[src/rtl/flow_led_pkg.sv]
// -----------------------------------------------------------------------------
// flow_led_pkg
// Shared definitions for the flowing-LED controller:
//   mode_e       - pattern mode encodings (UP, DOWN, BOUNCE, BAR)
//   clog2        - bit width needed to index 0..value-1 (never less than 1)
//   speed_limit  - tick count at which a step fires for a given speed code
// -----------------------------------------------------------------------------
package flow_led_pkg;

    typedef enum logic [1:0] {
        MODE_UP     = 2'b00,
        MODE_DOWN   = 2'b01,
        MODE_BOUNCE = 2'b10,
        MODE_BAR    = 2'b11
    } mode_e;

    // Width of a counter or index that must hold 0..value-1. A single-entry
    // range still gets one bit so that no vector ever collapses to zero width.
    function automatic int clog2(input int value);
        int result;
        int span;
        result = 0;
        span   = 1;
        while (span < value) begin
            span   = span * 2;
            result = result + 1;
        end
        return (result < 1) ? 1 : result;
    endfunction

    // A step happens once every 2^speed base ticks, so the tick counter
    // fires when it has reached 2^speed - 1.
    function automatic logic [2:0] speed_limit(input logic [1:0] speed);
        return 3'((4'd1 << speed) - 4'd1);
    endfunction

endpackage

[src/rtl/flow_led_if.sv]
// -----------------------------------------------------------------------------
// flow_led_if
// Bundles the control inputs and LED outputs of flow_led_ctrl.
//   flow_stop  - 1 freezes all sequencing state
//   mode       - pattern mode (see flow_led_pkg::mode_e)
//   speed      - one step per 2^speed base ticks
//   flow_led   - active-high LED drive, LED_NUM bits
//   pos        - current LED index
//   step_pulse - one-cycle strobe in the cycle pos takes its new value
// Modports: master drives the controls, slave is the controller itself.
// -----------------------------------------------------------------------------
interface flow_led_if
    import flow_led_pkg::*;
#(
    parameter int LED_NUM = 8
) ();

    localparam int POS_W = clog2(LED_NUM);

    logic               flow_stop;
    logic [1:0]         mode;
    logic [1:0]         speed;
    logic [LED_NUM-1:0] flow_led;
    logic [POS_W-1:0]   pos;
    logic               step_pulse;

    modport master (
        output flow_stop, mode, speed,
        input  flow_led, pos, step_pulse
    );

    modport slave (
        input  flow_stop, mode, speed,
        output flow_led, pos, step_pulse
    );

endinterface

[src/rtl/flow_tick_gen.sv]
// -----------------------------------------------------------------------------
// flow_tick_gen
// Timing source for the LED sequencer. A prescaler divides clk_50m down to a
// base tick (one cycle every CLK_DIV), and a tick counter turns base ticks
// into step enables (one every 2^speed ticks). Everything runs on clk_50m;
// no derived clocks.
//   clk_50m  - clock
//   rst      - asynchronous active-high reset
//   enable   - 0 freezes prescaler and tick counter (no phase is lost)
//   speed    - step rate code
//   step_en  - single-cycle enable: the sequencer advances on this edge
// -----------------------------------------------------------------------------
module flow_tick_gen
    import flow_led_pkg::*;
#(
    parameter int CLK_DIV = 25_000_000
) (
    input  logic       clk_50m,
    input  logic       rst,
    input  logic       enable,
    input  logic [1:0] speed,
    output logic       step_en
);

    localparam int               PW   = clog2(CLK_DIV);
    localparam logic [PW-1:0]    LAST = PW'(CLK_DIV - 1);

    logic [PW-1:0] presc_q, presc_d;
    logic [2:0]    ticks_q, ticks_d;
    logic          tick;
    logic          step;

    // Next-state for prescaler and tick counter. The speed limit is compared
    // with ">=" so that lowering speed while the count is already past the
    // new limit still produces a step on the very next tick.
    always_comb begin
        tick    = (presc_q == LAST);
        step    = enable && tick && (ticks_q >= speed_limit(speed));
        presc_d = presc_q;
        ticks_d = ticks_q;
        if (enable) begin
            presc_d = tick ? '0 : presc_q + PW'(1);
            if (step) begin
                ticks_d = '0;
            end else if (tick) begin
                ticks_d = ticks_q + 3'd1;
            end
        end
    end

    // State registers; reset restarts the full divide chain so the first
    // step after release lands exactly CLK_DIV*2^speed cycles later.
    always_ff @(posedge clk_50m or posedge rst) begin
        if (rst) begin
            presc_q <= '0;
            ticks_q <= '0;
        end else begin
            presc_q <= presc_d;
            ticks_q <= ticks_d;
        end
    end

    assign step_en = step;

endmodule

[src/rtl/flow_led_ctrl.sv]
// -----------------------------------------------------------------------------
// flow_led_ctrl
// Flowing-LED pattern generator. A step enable from flow_tick_gen advances
// the LED index pos in one of four modes (UP, DOWN, BOUNCE ping-pong, BAR
// fill), and flow_led is decoded from pos and the current mode.
//   clk_50m - clock
//   rst     - asynchronous active-high reset
//   bus     - flow_led_if slave: flow_stop, mode, speed in;
//             flow_led, pos, step_pulse out
// -----------------------------------------------------------------------------
module flow_led_ctrl
    import flow_led_pkg::*;
#(
    parameter int LED_NUM = 8,
    parameter int CLK_DIV = 25_000_000
) (
    input  logic       clk_50m,
    input  logic       rst,
    flow_led_if.slave  bus
);

    localparam int                POS_W    = clog2(LED_NUM);
    localparam logic [POS_W-1:0]  LAST_POS = POS_W'(LED_NUM - 1);

    logic               step_en;
    logic [POS_W-1:0]   pos_q, pos_d;
    logic               dir_q, dir_d;
    logic               step_pulse_q;
    logic [LED_NUM-1:0] led;

    flow_tick_gen #(
        .CLK_DIV (CLK_DIV)
    ) u_tick (
        .clk_50m (clk_50m),
        .rst     (rst),
        .enable  (!bus.flow_stop),
        .speed   (bus.speed),
        .step_en (step_en)
    );

    // Position and direction update. Outside BOUNCE the direction simply
    // follows the mode, so switching into BOUNCE carries on the way the
    // pattern was already moving. In BOUNCE the ends turn around without
    // dwelling: the end LED is shown for one step, then we move back inward.
    always_comb begin
        pos_d = pos_q;
        dir_d = dir_q;
        if (!bus.flow_stop) begin
            case (bus.mode)
                MODE_UP, MODE_BAR: begin
                    dir_d = 1'b0;
                    if (step_en) begin
                        pos_d = (pos_q == LAST_POS) ? '0 : pos_q + POS_W'(1);
                    end
                end
                MODE_DOWN: begin
                    dir_d = 1'b1;
                    if (step_en) begin
                        pos_d = (pos_q == '0) ? LAST_POS : pos_q - POS_W'(1);
                    end
                end
                default: begin
                    if (step_en) begin
                        if (!dir_q) begin
                            if (pos_q == LAST_POS) begin
                                dir_d = 1'b1;
                                pos_d = LAST_POS - POS_W'(1);
                            end else begin
                                pos_d = pos_q + POS_W'(1);
                            end
                        end else begin
                            if (pos_q == '0) begin
                                dir_d = 1'b0;
                                pos_d = POS_W'(1);
                            end else begin
                                pos_d = pos_q - POS_W'(1);
                            end
                        end
                    end
                end
            endcase
        end
    end

    // Sequencer registers. step_pulse is registered alongside pos so the
    // strobe and the new position appear in the same cycle.
    always_ff @(posedge clk_50m or posedge rst) begin
        if (rst) begin
            pos_q        <= '0;
            dir_q        <= 1'b0;
            step_pulse_q <= 1'b0;
        end else begin
            pos_q        <= pos_d;
            dir_q        <= dir_d;
            step_pulse_q <= step_en;
        end
    end

    // LED decode: a single lit LED at pos, or in BAR mode every LED from 0
    // up to and including pos.
    always_comb begin
        led = '0;
        for (int i = 0; i < LED_NUM; i++) begin
            if (bus.mode == MODE_BAR) begin
                led[i] = (POS_W'(i) <= pos_q);
            end else begin
                led[i] = (POS_W'(i) == pos_q);
            end
        end
    end

    assign bus.flow_led   = led;
    assign bus.pos        = pos_q;
    assign bus.step_pulse = step_pulse_q;

endmodule

[src/flat_wrapper.sv]
// flat-port wrapper written by rule: the top's interface ports become plain ports
module flow_led_ctrl_flat import flow_led_pkg::*;
#(
    parameter int LED_NUM = 8,
    parameter int CLK_DIV = 25_000_000
)
  (clk_50m, rst, bus_flow_stop, bus_mode, bus_speed, bus_flow_led, bus_pos, bus_step_pulse);
  flow_led_if #(.LED_NUM(LED_NUM)) bus_i ();
  input  logic clk_50m;
  input  logic rst;
  input wire logic [$bits(bus_i.flow_stop)-1:0] bus_flow_stop;
  input wire logic [$bits(bus_i.mode)-1:0] bus_mode;
  input wire logic [$bits(bus_i.speed)-1:0] bus_speed;
  output wire logic [$bits(bus_i.flow_led)-1:0] bus_flow_led;
  output wire logic [$bits(bus_i.pos)-1:0] bus_pos;
  output wire logic [$bits(bus_i.step_pulse)-1:0] bus_step_pulse;
  assign bus_i.flow_stop = bus_flow_stop;
  assign bus_i.mode = bus_mode;
  assign bus_i.speed = bus_speed;
  assign bus_flow_led = bus_i.flow_led;
  assign bus_pos = bus_i.pos;
  assign bus_step_pulse = bus_i.step_pulse;
  flow_led_ctrl #(.LED_NUM(LED_NUM), .CLK_DIV(CLK_DIV)) u_core (.clk_50m(clk_50m), .rst(rst), .bus(bus_i));
endmodule
[config.mk]
export PLATFORM = asap7
export DESIGN_NAME = flow_led_ctrl_flat
export DESIGN_NICKNAME = d
export VERILOG_FILES = /design/src/rtl/flow_led_pkg.sv /design/src/rtl/flow_led_if.sv /design/src/rtl/flow_tick_gen.sv /design/src/rtl/flow_led_ctrl.sv /design/src/flat_wrapper.sv
export SDC_FILE = /design/constraint.sdc
export NUM_CORES = 1
export LEC_CHECK = 0
export ABC_CLOCK_PERIOD_IN_PS = 610
export BUFFER_PORTS_ARGS = -buffer_cell BUFx2_ASAP7_75t_R
export CAP_MARGIN = 20
export CORE_ASPECT_RATIO = 1.75
export CORE_MARGIN = 1
export CORE_UTILIZATION = 45
export CORNER = BC
export CTS_CLUSTER_DIAMETER = 5
export DETAILED_ROUTE_END_ITERATION = 16
export GPL_TIMING_DRIVEN = 0
export PLACE_DENSITY = 0.74
export SLEW_MARGIN = 20
export SYNTH_ARGS = -nofsm -noshare
export SYNTH_HDL_FRONTEND = slang
export SYNTH_SLANG_ARGS = --single-unit
[constraint.sdc]
# times in ps, capacitances in fF
create_clock -name clk_50m -period 610 [get_ports clk_50m]
set_input_delay 152.5 -clock clk_50m [delete_from_list [all_inputs] [get_ports clk_50m]]
set_output_delay 152.5 -clock clk_50m [all_outputs]
set_load 0.5 [all_outputs]
[asap7_excerpts/config.mk]
# Some lines of asap7/config.mk
# The design's config.mk overrides what is set with ?=.
export DONT_USE_CELLS          = *x1p*_ASAP7* *xp*_ASAP7*
export DONT_USE_CELLS          += SDF* ICG*
export MIN_ROUTING_LAYER       ?= M2
export MIN_CLK_ROUTING_LAYER   ?= M4
export MAX_ROUTING_LAYER       ?= M7
[asap7_excerpts/tech.lef]
# Some lines of asap7/lef/asap7_tech_1x_201209.lef
LAYER M1
  TYPE ROUTING ;
  DIRECTION VERTICAL ;
  PITCH 0.036 ;
  WIDTH 0.018 ;
END M1
LAYER M2
  TYPE ROUTING ;
  DIRECTION HORIZONTAL ;
  WIDTH 0.018 ;
  PITCH 0.045 0.036 ;
END M2
LAYER M3
  TYPE ROUTING ;
  DIRECTION VERTICAL ;
  PITCH 0.036 ;
  WIDTH 0.018 ;
END M3
LAYER M4
  TYPE ROUTING ;
  DIRECTION HORIZONTAL ;
  PITCH 0.048 ;
  WIDTH 0.024 ;
END M4
LAYER M5
  TYPE ROUTING ;
  DIRECTION VERTICAL ;
  PITCH 0.048 ;
  WIDTH 0.024 ;
END M5
LAYER M6
  TYPE ROUTING ;
  DIRECTION HORIZONTAL ;
  PITCH 0.064 ;
  WIDTH 0.032 ;
END M6
LAYER M7
  TYPE ROUTING ;
  DIRECTION VERTICAL ;
  PITCH 0.064 ;
  WIDTH 0.032 ;
  TYPE ROUTING ;
  DIRECTION VERTICAL ;
END M7
# Some lines of asap7/lef/asap7sc7p5t_28_R_1x_220121a.lef
SITE asap7sc7p5t
  CLASS CORE ;
  SIZE 0.054 BY 0.270 ;
END asap7sc7p5t
[asap7_excerpts/setRC.tcl]
# Some lines of asap7/setRC.tcl
# Resistance in kohm and capacitance in fF, per um of wire. Final timing uses extracted values instead.
set_layer_rc -layer M2 -resistance 4.62311E-02 -capacitance 1.84542E-01
set_layer_rc -layer M3 -resistance 3.63251E-02 -capacitance 1.53955E-01
set_layer_rc -layer M4 -resistance 2.03083E-02 -capacitance 1.89434E-01
set_layer_rc -layer M5 -resistance 1.93005E-02 -capacitance 1.71593E-01
set_layer_rc -layer M6 -resistance 1.18619E-02 -capacitance 1.76146E-01
set_layer_rc -layer M7 -resistance 1.25311E-02 -capacitance 1.47030E-01
set_wire_rc -signal -resistance 3.23151E-02 -capacitance 1.73323E-01
set_wire_rc -clock -resistance 5.13971E-02 -capacitance 1.44549E-01
[asap7_excerpts/cells.lib]
/* An excerpt, not the whole library; the values are those that the flow read. Cells: for some kinds
   of gate, the type with the most instances after synthesis (run 1). It also covers part of the
   worst setup path after layout (run 1). Some of that path's arcs have their delay table, in full.
   Of an arc's conditions, only those that set its delay on the path are kept. Units and nominal
   conditions, the same in each file, are given once. Other cells, attributes and tables are
   omitted. */
/* asap7/lib/NLDM/asap7sc7p5t_AO_RVT_FF_nldm_211120.lib.gz */
library (asap7sc7p5t_AO_RVT_FF_nldm_211120) {
  delay_model : table_lookup;
  capacitive_load_unit (1,ff);
  leakage_power_unit : "1pW";
  time_unit : "1ps";
  voltage_unit : "1V";
  input_threshold_pct_fall : 50;
  input_threshold_pct_rise : 50;
  nom_temperature : 0;
  nom_voltage : 0.77;
  output_threshold_pct_fall : 50;
  output_threshold_pct_rise : 50;
  slew_lower_threshold_pct_fall : 10;
  slew_lower_threshold_pct_rise : 10;
  slew_upper_threshold_pct_fall : 90;
  slew_upper_threshold_pct_rise : 90;
  operating_conditions (PVT_0P77V_0C) {
    process : 1;
    temperature : 0;
    voltage : 0.77;
  }
  lu_table_template (delay_template_7x7_x1) {
    variable_1 : input_net_transition;
    variable_2 : total_output_net_capacitance;
  }
  cell (AO21x1_ASAP7_75t_R) {
    area : 0.08748;
    leakage_power () {
      value : 82.0151;
    }
    pin (Y) {
      direction : output;
      function : "(A1 * A2) + (B)";
      max_capacitance : 46.08;
      timing () {
        related_pin : "B";
        timing_sense : positive_unate;
        timing_type : combinational;
        when : "(!A1 * A2)";
        cell_fall (delay_template_7x7_x1) {
          index_1 ("5, 10, 20, 40, 80, 160, 320");
          index_2 ("0.72, 1.44, 2.88, 5.76, 11.52, 23.04, 46.08");
          values ( \
            "14.9859, 17.1689, 20.9613, 27.8794, 41.2786, 67.9014, 121.083", \
            "16.1007, 18.2854, 22.0666, 28.9953, 42.4014, 69.0261, 122.209", \
            "18.1893, 20.3957, 24.1997, 31.1317, 44.5267, 71.1549, 124.335", \
            "21.4145, 23.7052, 27.5874, 34.5734, 48.0512, 74.688, 127.859", \
            "26.231, 28.6314, 32.6428, 39.769, 53.2913, 80.0352, 133.199", \
            "33.7709, 36.3984, 40.5847, 47.8101, 61.3779, 88.0961, 141.433", \
            "45.2899, 48.1824, 52.787, 60.49, 74.245, 101.124, 154.347" \
          );
        }
      }
    }
    pin (A1) {
      direction : input;
      capacitance : 0.620008;
    }
    pin (A2) {
      direction : input;
      capacitance : 0.634173;
    }
    pin (B) {
      direction : input;
      capacitance : 0.634463;
    }
  }
}
/* asap7/lib/NLDM/asap7sc7p5t_INVBUF_RVT_FF_nldm_220122.lib.gz */
library (asap7sc7p5t_INVBUF_RVT_FF_nldm_211120) {
  lu_table_template (delay_template_7x7_x1) {
    variable_1 : input_net_transition;
    variable_2 : total_output_net_capacitance;
  }
  cell (BUFx2_ASAP7_75t_R) {
    area : 0.0729;
    pin (Y) {
      direction : output;
      function : "A";
      max_capacitance : 92.16;
      timing () {
        related_pin : "A";
        timing_sense : positive_unate;
        timing_type : combinational;
        cell_fall (delay_template_7x7_x1) {
          index_1 ("5, 10, 20, 40, 80, 160, 320");
          index_2 ("1.44, 2.88, 5.76, 11.52, 23.04, 46.08, 92.16");
          values ( \
            "13.3951, 15.6055, 19.421, 26.363, 39.8217, 66.6058, 120.096", \
            "15.033, 17.2451, 21.0313, 27.9712, 41.4448, 68.2199, 121.71", \
            "18.1586, 20.3794, 24.1683, 31.066, 44.5322, 71.325, 124.821", \
            "22.9131, 25.2633, 29.1814, 36.1697, 49.6531, 76.4239, 129.922", \
            "29.5341, 32.0679, 36.0939, 43.2757, 56.7233, 83.4518, 136.725", \
            "38.7051, 41.5085, 45.8997, 53.2235, 66.7106, 93.3994, 146.873", \
            "51.8613, 55.0698, 59.9474, 67.7138, 81.4166, 108.192, 161.789" \
          );
        }
      }
    }
    pin (A) {
      direction : input;
      capacitance : 0.577042;
    }
  }
  cell (INVx1_ASAP7_75t_R) {
    area : 0.04374;
    leakage_power () {
      value : 32.6162;
    }
    pin (Y) {
      direction : output;
      function : "!A";
      max_capacitance : 46.08;
    }
    pin (A) {
      direction : input;
      capacitance : 0.683716;
    }
  }
}
/* asap7/lib/NLDM/asap7sc7p5t_SIMPLE_RVT_FF_nldm_211120.lib.gz */
library (asap7sc7p5t_SIMPLE_RVT_FF_nldm_250407) {
  cell (AND2x2_ASAP7_75t_R) {
    area : 0.08748;
    cell_leakage_power : 91.3895;
    leakage_power () {
      value : 91.3895;
    }
    pin (Y) {
      direction : output;
      function : "(A * B)";
      max_capacitance : 92.16;
    }
    pin (A) {
      direction : input;
      capacitance : 0.565527;
    }
    pin (B) {
      direction : input;
      capacitance : 0.577011;
    }
  }
  cell (NOR2x1_ASAP7_75t_R) {
    area : 0.08748;
    cell_leakage_power : 45.8729;
    leakage_power () {
      value : 45.8729;
    }
    pin (Y) {
      direction : output;
      function : "(!A * !B)";
      max_capacitance : 46.08;
    }
    pin (A) {
      direction : input;
      capacitance : 1.08944;
    }
    pin (B) {
      direction : input;
      capacitance : 1.10419;
    }
  }
}
/* asap7/lib/NLDM/asap7sc7p5t_SEQ_RVT_FF_nldm_220123.lib */
library (asap7sc7p5t_SEQ_RVT_FF_nldm_220123) {
  cell (DFFASRHQNx1_ASAP7_75t_R) {
    area : 0.37908;
    leakage_power () {
      value : 190.671;
    }
    pin (QN) {
      direction : output;
      function : "IQN";
      max_capacitance : 46.08;
    }
    pin (CLK) {
      direction : input;
      capacitance : 0.503152;
    }
    pin (D) {
      direction : input;
      capacitance : 0.623429;
    }
    pin (RESETN) {
      direction : input;
      capacitance : 0.802909;
    }
    pin (SETN) {
      direction : input;
      capacitance : 1.16446;
    }
    ff (IQN,IQNN) {
      clear : "!SETN";
      clocked_on : "CLK";
      next_state : "!D";
      preset : "!RESETN";
    }
  }
}
The excerpt's cells in the synthesized netlist (run 1)
{"lib_cell": "DFFASRHQNx1", "n": 33, "total_area_um2": 12.510}
{"lib_cell": "INVx1", "n": 17, "total_area_um2": 0.744}
{"lib_cell": "AO21x1", "n": 16, "total_area_um2": 1.400}
{"lib_cell": "AND2x2", "n": 15, "total_area_um2": 1.312}
{"lib_cell": "NOR2x1", "n": 14, "total_area_um2": 1.225}
{"lib_cell": "BUFx2", "n": 6, "total_area_um2": 0.437}
{"lib_cell": "other types (26)", "n": 109, "total_area_um2": 12.524}
{"lib_cell": "total", "n": 210, "total_area_um2": 30.151}

Worst setup path after layout (run 1), arc by arc
Extracted parasitics: loads include the wires, and delays are computed at the effective capacitance, not at the whole load.
{"block": "layout_path_start", "kind": "input port to output port", "input_arrival_ps": 152.5}
{"lib_cell": "BUFx2", "pins": "A->Y", "edges": "fall->fall", "wire_delay_in_ps": 0.0, "in_slew_ps": 0.1, "fanout": 10, "load_cap_fF": 9.01, "cell_delay_ps": 21.2, "t_out_ps": 173.7}
{"lib_cell": "AND2x2", "pins": "B->Y", "edges": "fall->fall", "wire_delay_in_ps": 1.0, "in_slew_ps": 27.1, "fanout": 7, "load_cap_fF": 5.27, "cell_delay_ps": 25.7, "t_out_ps": 200.5}
{"lib_cell": "AND2x2", "pins": "B->Y", "edges": "fall->fall", "wire_delay_in_ps": 0.5, "in_slew_ps": 17.5, "fanout": 1, "load_cap_fF": 0.69, "cell_delay_ps": 16.8, "t_out_ps": 217.9}
{"lib_cell": "AO21x1", "pins": "B->Y", "edges": "fall->fall", "wire_delay_in_ps": 0.1, "in_slew_ps": 5.7, "fanout": 1, "load_cap_fF": 0.64, "cell_delay_ps": 14.9, "t_out_ps": 232.8}
{"lib_cell": "AND2x2", "pins": "B->Y", "edges": "fall->fall", "wire_delay_in_ps": 0.0, "in_slew_ps": 7.5, "fanout": 1, "load_cap_fF": 0.68, "cell_delay_ps": 13.6, "t_out_ps": 246.4}
{"lib_cell": "BUFx2", "pins": "A->Y", "edges": "fall->fall", "wire_delay_in_ps": 0.1, "in_slew_ps": 6.3, "fanout": 1, "load_cap_fF": 0.68, "cell_delay_ps": 12.6, "t_out_ps": 259.1}
{"block": "layout_path_end", "arrival_time_ps": 259.2, "required_time_ps": 457.5, "path_slack_ps": 198.3}

==> results.yml, run 1 <==
status:
  status: "completed"
detailed_routing:
  via_per_inst: 5.93
  ant_nets: 0
  drtPass1Iterations: 4
  vias: 2047
  initialDrtViolationCount: 37
  drt-total-wl_um: 518
  drc: 0
  wl_per_cell_um: 1.50
floorplan:
  dieHeight_um: 12.8
  fp.coreArea_um2: 64.8
  dieArea_um2: 105
  row_count: 39
  start_util_pct: 46.5
  ioPinCount: 19
  die_w_um: 8.19
place:
  place.gp.congestion: 0.542
  port_buffers: 17
  placed_cell_area_um2: 35.1
  dpl.hpwl_um: 409
synthesis:
  synth_adder_area_share_pct: 0
  netlist_top_cells_area: "DFFASRHQNx1 (41%), XOR2x2 (5.9%), AO21x1 (4.6%)"
  synth_comb_area_leader: "simple AND/OR/NAND/NOR gates"
  synth_area_um2: 30.2
  synthesis.instances: 210
  synth_ff_type: "DFFASRHQNx1"
  synth_xor_area_share_pct: 9.09
  ys_seq_area_share_pct: 41.5
  async_reset_ff_share_pct: 100
  synth.distinct_cells: 32
  ys_seq_elements: 33
  ys_warn_count: 1
  synth-compound-area-share_pct: 17.4
  yosysTopAreaCellShare_pct: 41.5
  yosysTopAreaCell: "DFFASRHQNx1"
  synth.avg_cell_area_um2: 0.144
  synth_simple_gate_area_share_pct: 27.4
power_and_ir_drop:
  power.density_nw_per_um2: 5860
  peakVddDrop_mv: 2.10
  leakagePower_nw: 18.8
clocking:
  postCtsSetupBuffers: 0
  path_clk_slew_ps: 20
  clock_sinks: 33
  cts_resized: 0
  cts_inserted_buffers: 5
  ctsHtreeMaxLevel: 2
  root_buffer: "BUFx2"
  worstSkewPairLatency_ps: 37
  clock_path_buffers: 2
  ctsHoldBuffers: 0
  cts_tree: "built"
worst_setup_path:
  arrival_ps: 259
  start_kind: "primary input"
  r2r_end: "u_core.u_tick.presc_q[21]"
  path_max_fanout: 10
  reg2reg_depth: 6
  timing.rr.start: "u_core.u_tick.presc_q[0]"
  rrSetupSlack_ps: 368
  path_class: "in -> out"
  required_ps: 458
  cp-end-kind: "primary output"
sta:
  rsz0062_at_grt: "no"
  tns_ps: 0
  min_period_ps: 412
  max_freq_mhz: 2430
  finalCritPeriodShare_pct: 67.5
  relSlewSlack_pct: 37.3
  hold_viol: 0
  finalClockSkew_ps: 2.78
  slew_viol_final: 0
  setup_violations: 0
  worstMarginPinSlew_ps: 201
grt:
  grt_pass1_vias: 2025
  grt_use_total_pct: 6.61
  grt_max_degree: 34
  gr-total-overflow: 0
  grt_pass1_wl_um: 888
min_path:
  hold_class: "reg -> reg"
  holdCritStartpoint: "u_core.u_tick.presc_q[9]"
  min_to: "u_core.u_tick.presc_q[9]"
  hold_path_depth: 1
finish:
  area_delta_synth_final_pct: 18.2
  nets: 273
  fin_area_um2: 35.6
  final_cell_mix: "DFFASRHQNx1 (33), TIEHIx1 (33), BUFx2 (31)"
  antenna-diode-count: 0
  drive_gt1_share_pct: 32.2
run:
  max_cap_violations: 0
## worst max-delay path: stages
cell and delay [ps]:
BUFx2 21, AND2x2 26, AND2x2 17, AO21x1 15, AND2x2 14, BUFx2 13
## power breakdown
group | internal, mW | total, mW | switching (mW) | leakage, nW
clock network | 0.0172 | 0.0428 | 0.0256 | 0.348
registers | 0.0893 | 0.111 | 0.0217 | 3.84
logic | 0.0326 | 0.0551 | 0.0225 | 14.6
total | 0.139 | 0.209 | 0.0698 | 18.8
## registers in the layout (all words and copies together), names as in the netlist
name / cells
u_core.dir_q: 1
u_core.bus.pos: 3
u_core.u_tick.ticks_q: 3
u_core.u_tick.presc_q: 25
u_core.bus.step_pulse: 1
## cells in the mapped netlist, types with 6 or more instances
cell         number
AND2x2           15
AND3x1           10
AO21x1           16
BUFx2             6
DFFASRHQNx1      33
INVx1            17
NAND2x1           8
NOR2x1           14
OA21x2           10
OAI21x1           8
OR3x1             7
XOR2x2           11
## how the worst max path moves through the flow
| stage | start | to | depth (start not counted) |
|---|---|---|---|
| floorplan | bus_mode[0] | bus_flow_led[5] | 5 |
| global placement | bus_mode[0] | bus_flow_led[5] | 6 |
| detailed placement | bus_mode[0] | bus_flow_led[5] | 6 |
| CTS | bus_mode[0] | bus_flow_led[5] | 6 |
| global route | bus_mode[0] | bus_flow_led[5] | 6 |
| finish | bus_mode[0] | bus_flow_led[5] | 6 |
## layer usage
metal  wire, um  vias to the layer above  GRT usage (%)
M4           26                       14           1.82
M5           15                        0           2.72
M7            0                        -              0
M2          166                     1160           11.0
M1            -                      813              -
M6            0                        0              0
M3          309                       60           16.3
## stage by stage
stage	hold slack (ps)	instances	setup slack, ps	utilization, %	total power, mW
floorplan	43.3	242	218	-	0.161
global placement	47.3	337	200	54.1	0.167
detailed placement	47.4	337	199	54.1	0.169
CTS	47.9	345	199	55.0	0.211
global route	49.4	345	196	55.0	0.217
finish	47.8	345	198	55.0	0.209
## layout make-up
cell class | count | area [um2]
tie cells | 33 | 1.44
clock buffers | 8 | 0.583
fillers | 375 | 29.2
inverters | 17 | 0.744
flip-flops and latches | 33 | 12.5
well taps | 78 | 2.27
multi-input cells | 151 | 16.2
repair buffers | 17 | 1.24
plain buffers | 8 | 0.612
## cell families after synthesis
logic type | after synthesis
other cells | 1
xor+xnor | 17
flops | 33
buf+inv | 25
compound gates | 48
simple gates | 86
Power figures use the tool's default switching activity.
==> inputs of run 2 (changes only) <==
- ABC_CLOCK_PERIOD_IN_PS: 610 -> 332
- PLACE_DENSITY: 0.74 -> 0.76
- clock period: 610 -> 332 ps (I/O delays scaled with it)
==> run 2 against run 1 <==
Global-route usage hardly changed. Routed wire length increased by 2.1%. Clock skew increased by 0.26 ps. Sequential cell count did not move. Register-to-register slack got worse by 280 ps. Critical path type is now reg -> out. Critical endpoint unchanged. Highest routed layer unchanged.
==> results.yml, run 2 (same netlist as run 1, synthesis figures left out) <==
floorplan:
  dieArea_um2: 105
  die_w_um: 8.19
  ioPinCount: 19
  row_count: 39
  start_util_pct: 46.5
  fp.coreArea_um2: 64.8
  dieHeight_um: 12.8
sta:
  min_period_ps: 280
  setup_violations: 0
  finalCritPeriodShare_pct: 84.2
  worstMarginPinSlew_ps: 207
  tns_ps: 0
  hold_viol: 0
  holdWs_ps: 48.1
  relSlewSlack_pct: 35.2
  finalClockSkew_ps: 3.04
  rsz0062_at_grt: "no"
  max_freq_mhz: 3580
  slew_viol_final: 0
place:
  place_inst: 337
  port_buffers: 17
  dpl.hpwl_um: 409
  place.gp.congestion: 0.559
  placed_cell_area_um2: 35.1
clocking:
  cts_tree: "built"
  cts_inserted_buffers: 5
  cts_resized: 0
  postCtsSetupBuffers: 0
  worstSkewPairLatency_ps: 37
  ctsHoldBuffers: 0
  clock_path_buffers: 2
  path_clk_slew_ps: 21
  root_buffer: "BUFx2"
  ctsHtreeMaxLevel: 2
  clock_sinks: 33
grt:
  grt_use_total_pct: 6.58
  grt_pass1_wl_um: 877
  grt_max_degree: 34
  grt_pass1_vias: 1944
  gr-total-overflow: 0
worst_setup_path:
  path_class: "reg -> out"
  start_kind: "flip-flop"
  cp-end-kind: "primary output"
  reg2reg_depth: 6
  required_ps: 249
  path_max_fanout: 10
  arrival_ps: 197
run:
  max_cap_violations: 0
detailed_routing:
  initialDrtViolationCount: 42
  drtPass1Iterations: 3
  wl_m2_um: 173
  route.m4.wl_um: 26
  vias: 2056
  routed.top_layer: "M5"
  routed-wl-m3_um: 311
  wl_per_cell_um: 1.53
  ant_nets: 0
  drc: 0
  drt-total-wl_um: 529
  via_per_inst: 5.96
finish:
  largest_register_ffs: 25
  antenna-diode-count: 0
  fin_area_um2: 35.6
  nets: 273
  top_register: "u_core.u_tick.presc_q"
  final_cell_mix: "DFFASRHQNx1 (33), TIEHIx1 (33), BUFx2 (31)"
  fin_cells: 345
  drive_gt1_share_pct: 32.2
  area_delta_synth_final_pct: 18.2
status:
  status: "completed"
power_and_ir_drop:
  peakVddDrop_mv: 3.35
  power.total_mw: 0.385
  power.density_nw_per_um2: 10800
  leakagePower_nw: 18.8
min_path:
  hold_path_depth: 1
  hold_class: "reg -> reg"
==> run 2: cell counts in the layout (fill, tap and decap cells not counted) <==
Identical to the previous run, type by type.
==> run 2: metrics by stage <==
stage	utilization (%)	worst slack (ps)
2_1_floorplan	-	77.3
5_1_grt	55.0	45.5
6_report	55.0	52.3
3_3_place_gp	54.1	48.3
3_5_place_dp	54.1	49.1
4_1_cts	55.0	51.2
==> run 2: metal layers <==
layer  global-route usage, %  up-vias
M1                         -      813
M2                      11.2     1167
M3                      15.8       59
M4                      2.06       17
M5                      2.80        0
M6                         0        0
M7                         0        -
==> run 2: worst paths after layout <==
| kind | start | to | slack, ps |
|---|---|---|---|
| max | u_core.bus.pos[1] | bus_flow_led[5] | 52 |
| min | u_core.u_tick.presc_q[9] | u_core.u_tick.presc_q[9] | 48 |
| max reg2reg | u_core.u_tick.presc_q[0] | u_core.u_tick.presc_q[21] | 91 |
| min reg2reg | u_core.u_tick.presc_q[9] | u_core.u_tick.presc_q[9] | 48 |
| max in group asynchronous | rst | u_core.u_tick.presc_q[13] | 202 |
| min in group asynchronous | rst | u_core.u_tick.presc_q[7] | 89 |
==> run 2: cell type report <==
type / instances / area, um2
fill: 360 / 29.2
buffer: 8 / 0.612
clock buffer: 8 / 0.583
tie: 33 / 1.44
sequential: 33 / 12.5
timing repair buffer: 17 / 1.24
multi-input combinational: 151 / 16.2
inverter: 17 / 0.744
tap: 78 / 2.27
==> run 2: worst max-delay path: stages (launching register included) <==
cell	delay, ps
DFFASRHQNx1	49
BUFx2	31
INVx1	19
AND2x2	20
AO21x1	15
AND2x2	13
BUFx2	13
==> run 2: where the power goes <==
group	total, mW	internal [mW]	leakage [nW]	switching, mW
logic	0.102	0.0600	14.6	0.0419
clock network	0.0786	0.0317	0.348	0.0469
registers	0.204	0.164	3.84	0.0403
total	0.385	0.256	18.8	0.129
==> inputs of run 3 (changes only) <==
- ABC_AREA: default -> 1
- ABC_CLOCK_PERIOD_IN_PS: 332 -> 250
- clock period: 332 -> 250 ps (I/O delays scaled with it)
==> run 3 against run 2 <==
Worst hold slack got worse by 3.8 ps. Register-to-register slack lost 45 ps. Sequential share of layout area is 3.3 points lower. Largest cell class unchanged.
==> results.yml, run 3 <==
sta:
  slew_viol_final: 0
  finalClockSkew_ps: 2.41
  finalCritPeriodShare_pct: 95.7
  setup_violations: 0
  max_freq_mhz: 4180
  worst_slack_ps: 10.7
  worstMarginPinSlew_ps: 202
  min_period_ps: 239
  hold_viol: 0
  tns_ps: 0
  rsz0062_at_grt: "no"
  relSlewSlack_pct: 36.9
detailed_routing:
  wl_per_cell_um: 1.36
  vias: 2076
  initialDrtViolationCount: 10
  drc: 0
  ant_nets: 0
  drt-total-wl_um: 519
  drtPass1Iterations: 4
  via_per_inst: 5.42
synthesis:
  synth_ff_type: "DFFASRHQNx1"
  ys_seq_elements: 33
  ys_warn_count: 1
  ys_seq_area_share_pct: 38.0
  synthTopCellsByCount: "DFFASRHQNx1 (33), INVx1 (33), NOR2x1 (33)"
  netlist_top_cells_area: "DFFASRHQNx1 (38%), NOR2x1 (8.8%), NAND2x1 (6.4%)"
  yosysTopAreaCellShare_pct: 38.0
  synth_area_um2: 32.9
  async_reset_ff_share_pct: 100
  synthesis.instances: 240
  synth.distinct_cells: 29
  yosysTopAreaCell: "DFFASRHQNx1"
  synth.avg_cell_area_um2: 0.137
finish:
  nets: 307
  area_delta_synth_final_pct: 19.6
  nFillCells: 387
  antenna-diode-count: 0
  final_cell_mix: "NOR2x1 (33), INVx1 (33), DFFASRHQNx1 (33), TIEHIx1 (33), NAND2x1 (24)"
  largest_register_ffs: 25
  fin_area_um2: 39.3
  drive_gt1_share_pct: 28.2
  final_util_pct: 55.3
  top_register: "u_core.u_tick.presc_q"
floorplan:
  ioPinCount: 19
  row_count: 41
  fp.coreArea_um2: 71.1
  dieArea_um2: 113
  dieHeight_um: 13.3
  die_w_um: 8.46
  start_util_pct: 46.2
grt:
  grt_pass1_wl_um: 901
  grt_use_total_pct: 6.33
  gr-total-overflow: 0
  grt_pass1_vias: 2104
  grt_max_degree: 34
worst_setup_path:
  path_max_fanout: 5
  arrival_ps: 177
  cp-end-kind: "primary output"
  start_kind: "flip-flop"
  path_class: "reg -> out"
  required_ps: 188
clocking:
  postCtsSetupBuffers: 0
  path_clk_slew_ps: 15
  cts_inserted_buffers: 5
  ctsHtreeMaxLevel: 2
  ctsHoldBuffers: 0
  cts_resized: 0
  worstSkewPairLatency_ps: 41
  cts_tree: "built"
  clock_path_buffers: 2
  root_buffer: "BUFx4"
  clock_sinks: 33
min_path:
  hold_class: "in -> reg"
power_and_ir_drop:
  peakVddDrop_mv: 3.95
  leakagePower_nw: 21.9
  power.density_nw_per_um2: 14000
  power.total_mw: 0.552
run:
  max_cap_violations: 0
place:
  place.gp.congestion: 0.553
  place_ws_ps: 27.8
  dpl.hpwl_um: 420
  placed_cell_area_um2: 38.0
  port_buffers: 18
status:
  status: "completed"
run 3: layer usage:
metal,global-route usage (%),up-vias,routed length (um),part of all wire [%]
M1,-,848,-,-
M2,10.6,1153,158,30
M3,15.6,63,316,61
M4,1.79,12,31,6.0
M5,2.35,0,12,2.3
M6,0,0,0,0
M7,0,-,0,0
run 3: layout make-up:
cell class / count / area, um2 / share of cell area, %
tie: 33 / 1.44 / 3.67
tap: 82 / 2.39 / 6.08
inverter: 38 / 1.74 / 4.41
buffer: 1 / 0.146 / 0.371
clock buffer: 8 / 1.09 / 2.78
multi-input combinational: 167 / 18.4 / 46.9
timing repair buffer: 21 / 1.57 / 4.00
sequential: 33 / 12.5 / 31.8
run 3: worst max-delay path, cell delays in order, from the launching register on:
cell and delay [ps]:
DFFASRHQNx1 52, INVx1 17, NOR2x1 19, INVx1 7
OA211x2 27, BUFx2 14
run 3: final timing paths:
kind	startpoint	to	slack [ps]	depth (start not counted)
max reg2reg	u_core.u_tick.presc_q[0]	u_core.u_tick.presc_q[24]	45	7
min reg2reg	u_core.u_tick.ticks_q[0]	u_core.u_tick.ticks_q[0]	49	1
min	bus_flow_stop	u_core.u_tick.presc_q[0]	44	2
min in group asynchronous	rst	u_core.u_tick.presc_q[11]	74	2
max	u_core.bus.pos[0]	bus_flow_led[1]	11	5
max in group asynchronous	rst	u_core.u_tick.presc_q[24]	148	2
run 3: logic make-up (layout without fill, tap and decap cells):
| group | count (synthesis) | after routing | synth area share, % |
|---|---|---|---|
| simple gates | 112 | 112 | 36.4 |
| xor+xnor | 9 | 9 | 4.43 |
| other cells | 1 | 33 | 0.133 |
| compound gates | 46 | 46 | 15.3 |
| flops | 33 | 33 | 38.0 |
| buf+inv | 39 | 68 | 5.72 |
run 3: where the power goes:
group	switching, mW	internal (mW)	leakage [nW]	total, mW
clock	0.0653	0.110	0.913	0.176
sequential	0.0329	0.203	3.86	0.236
combinational	0.0761	0.0648	17.2	0.141
run 3: per-stage QoR:
step	std cells	hold WS, ps
after global routing	383	43.1
after detailed placement	372	48.8
after floorplan	272	46.8
final	383	44.2
after CTS	380	43.1
after global placement	372	48.5
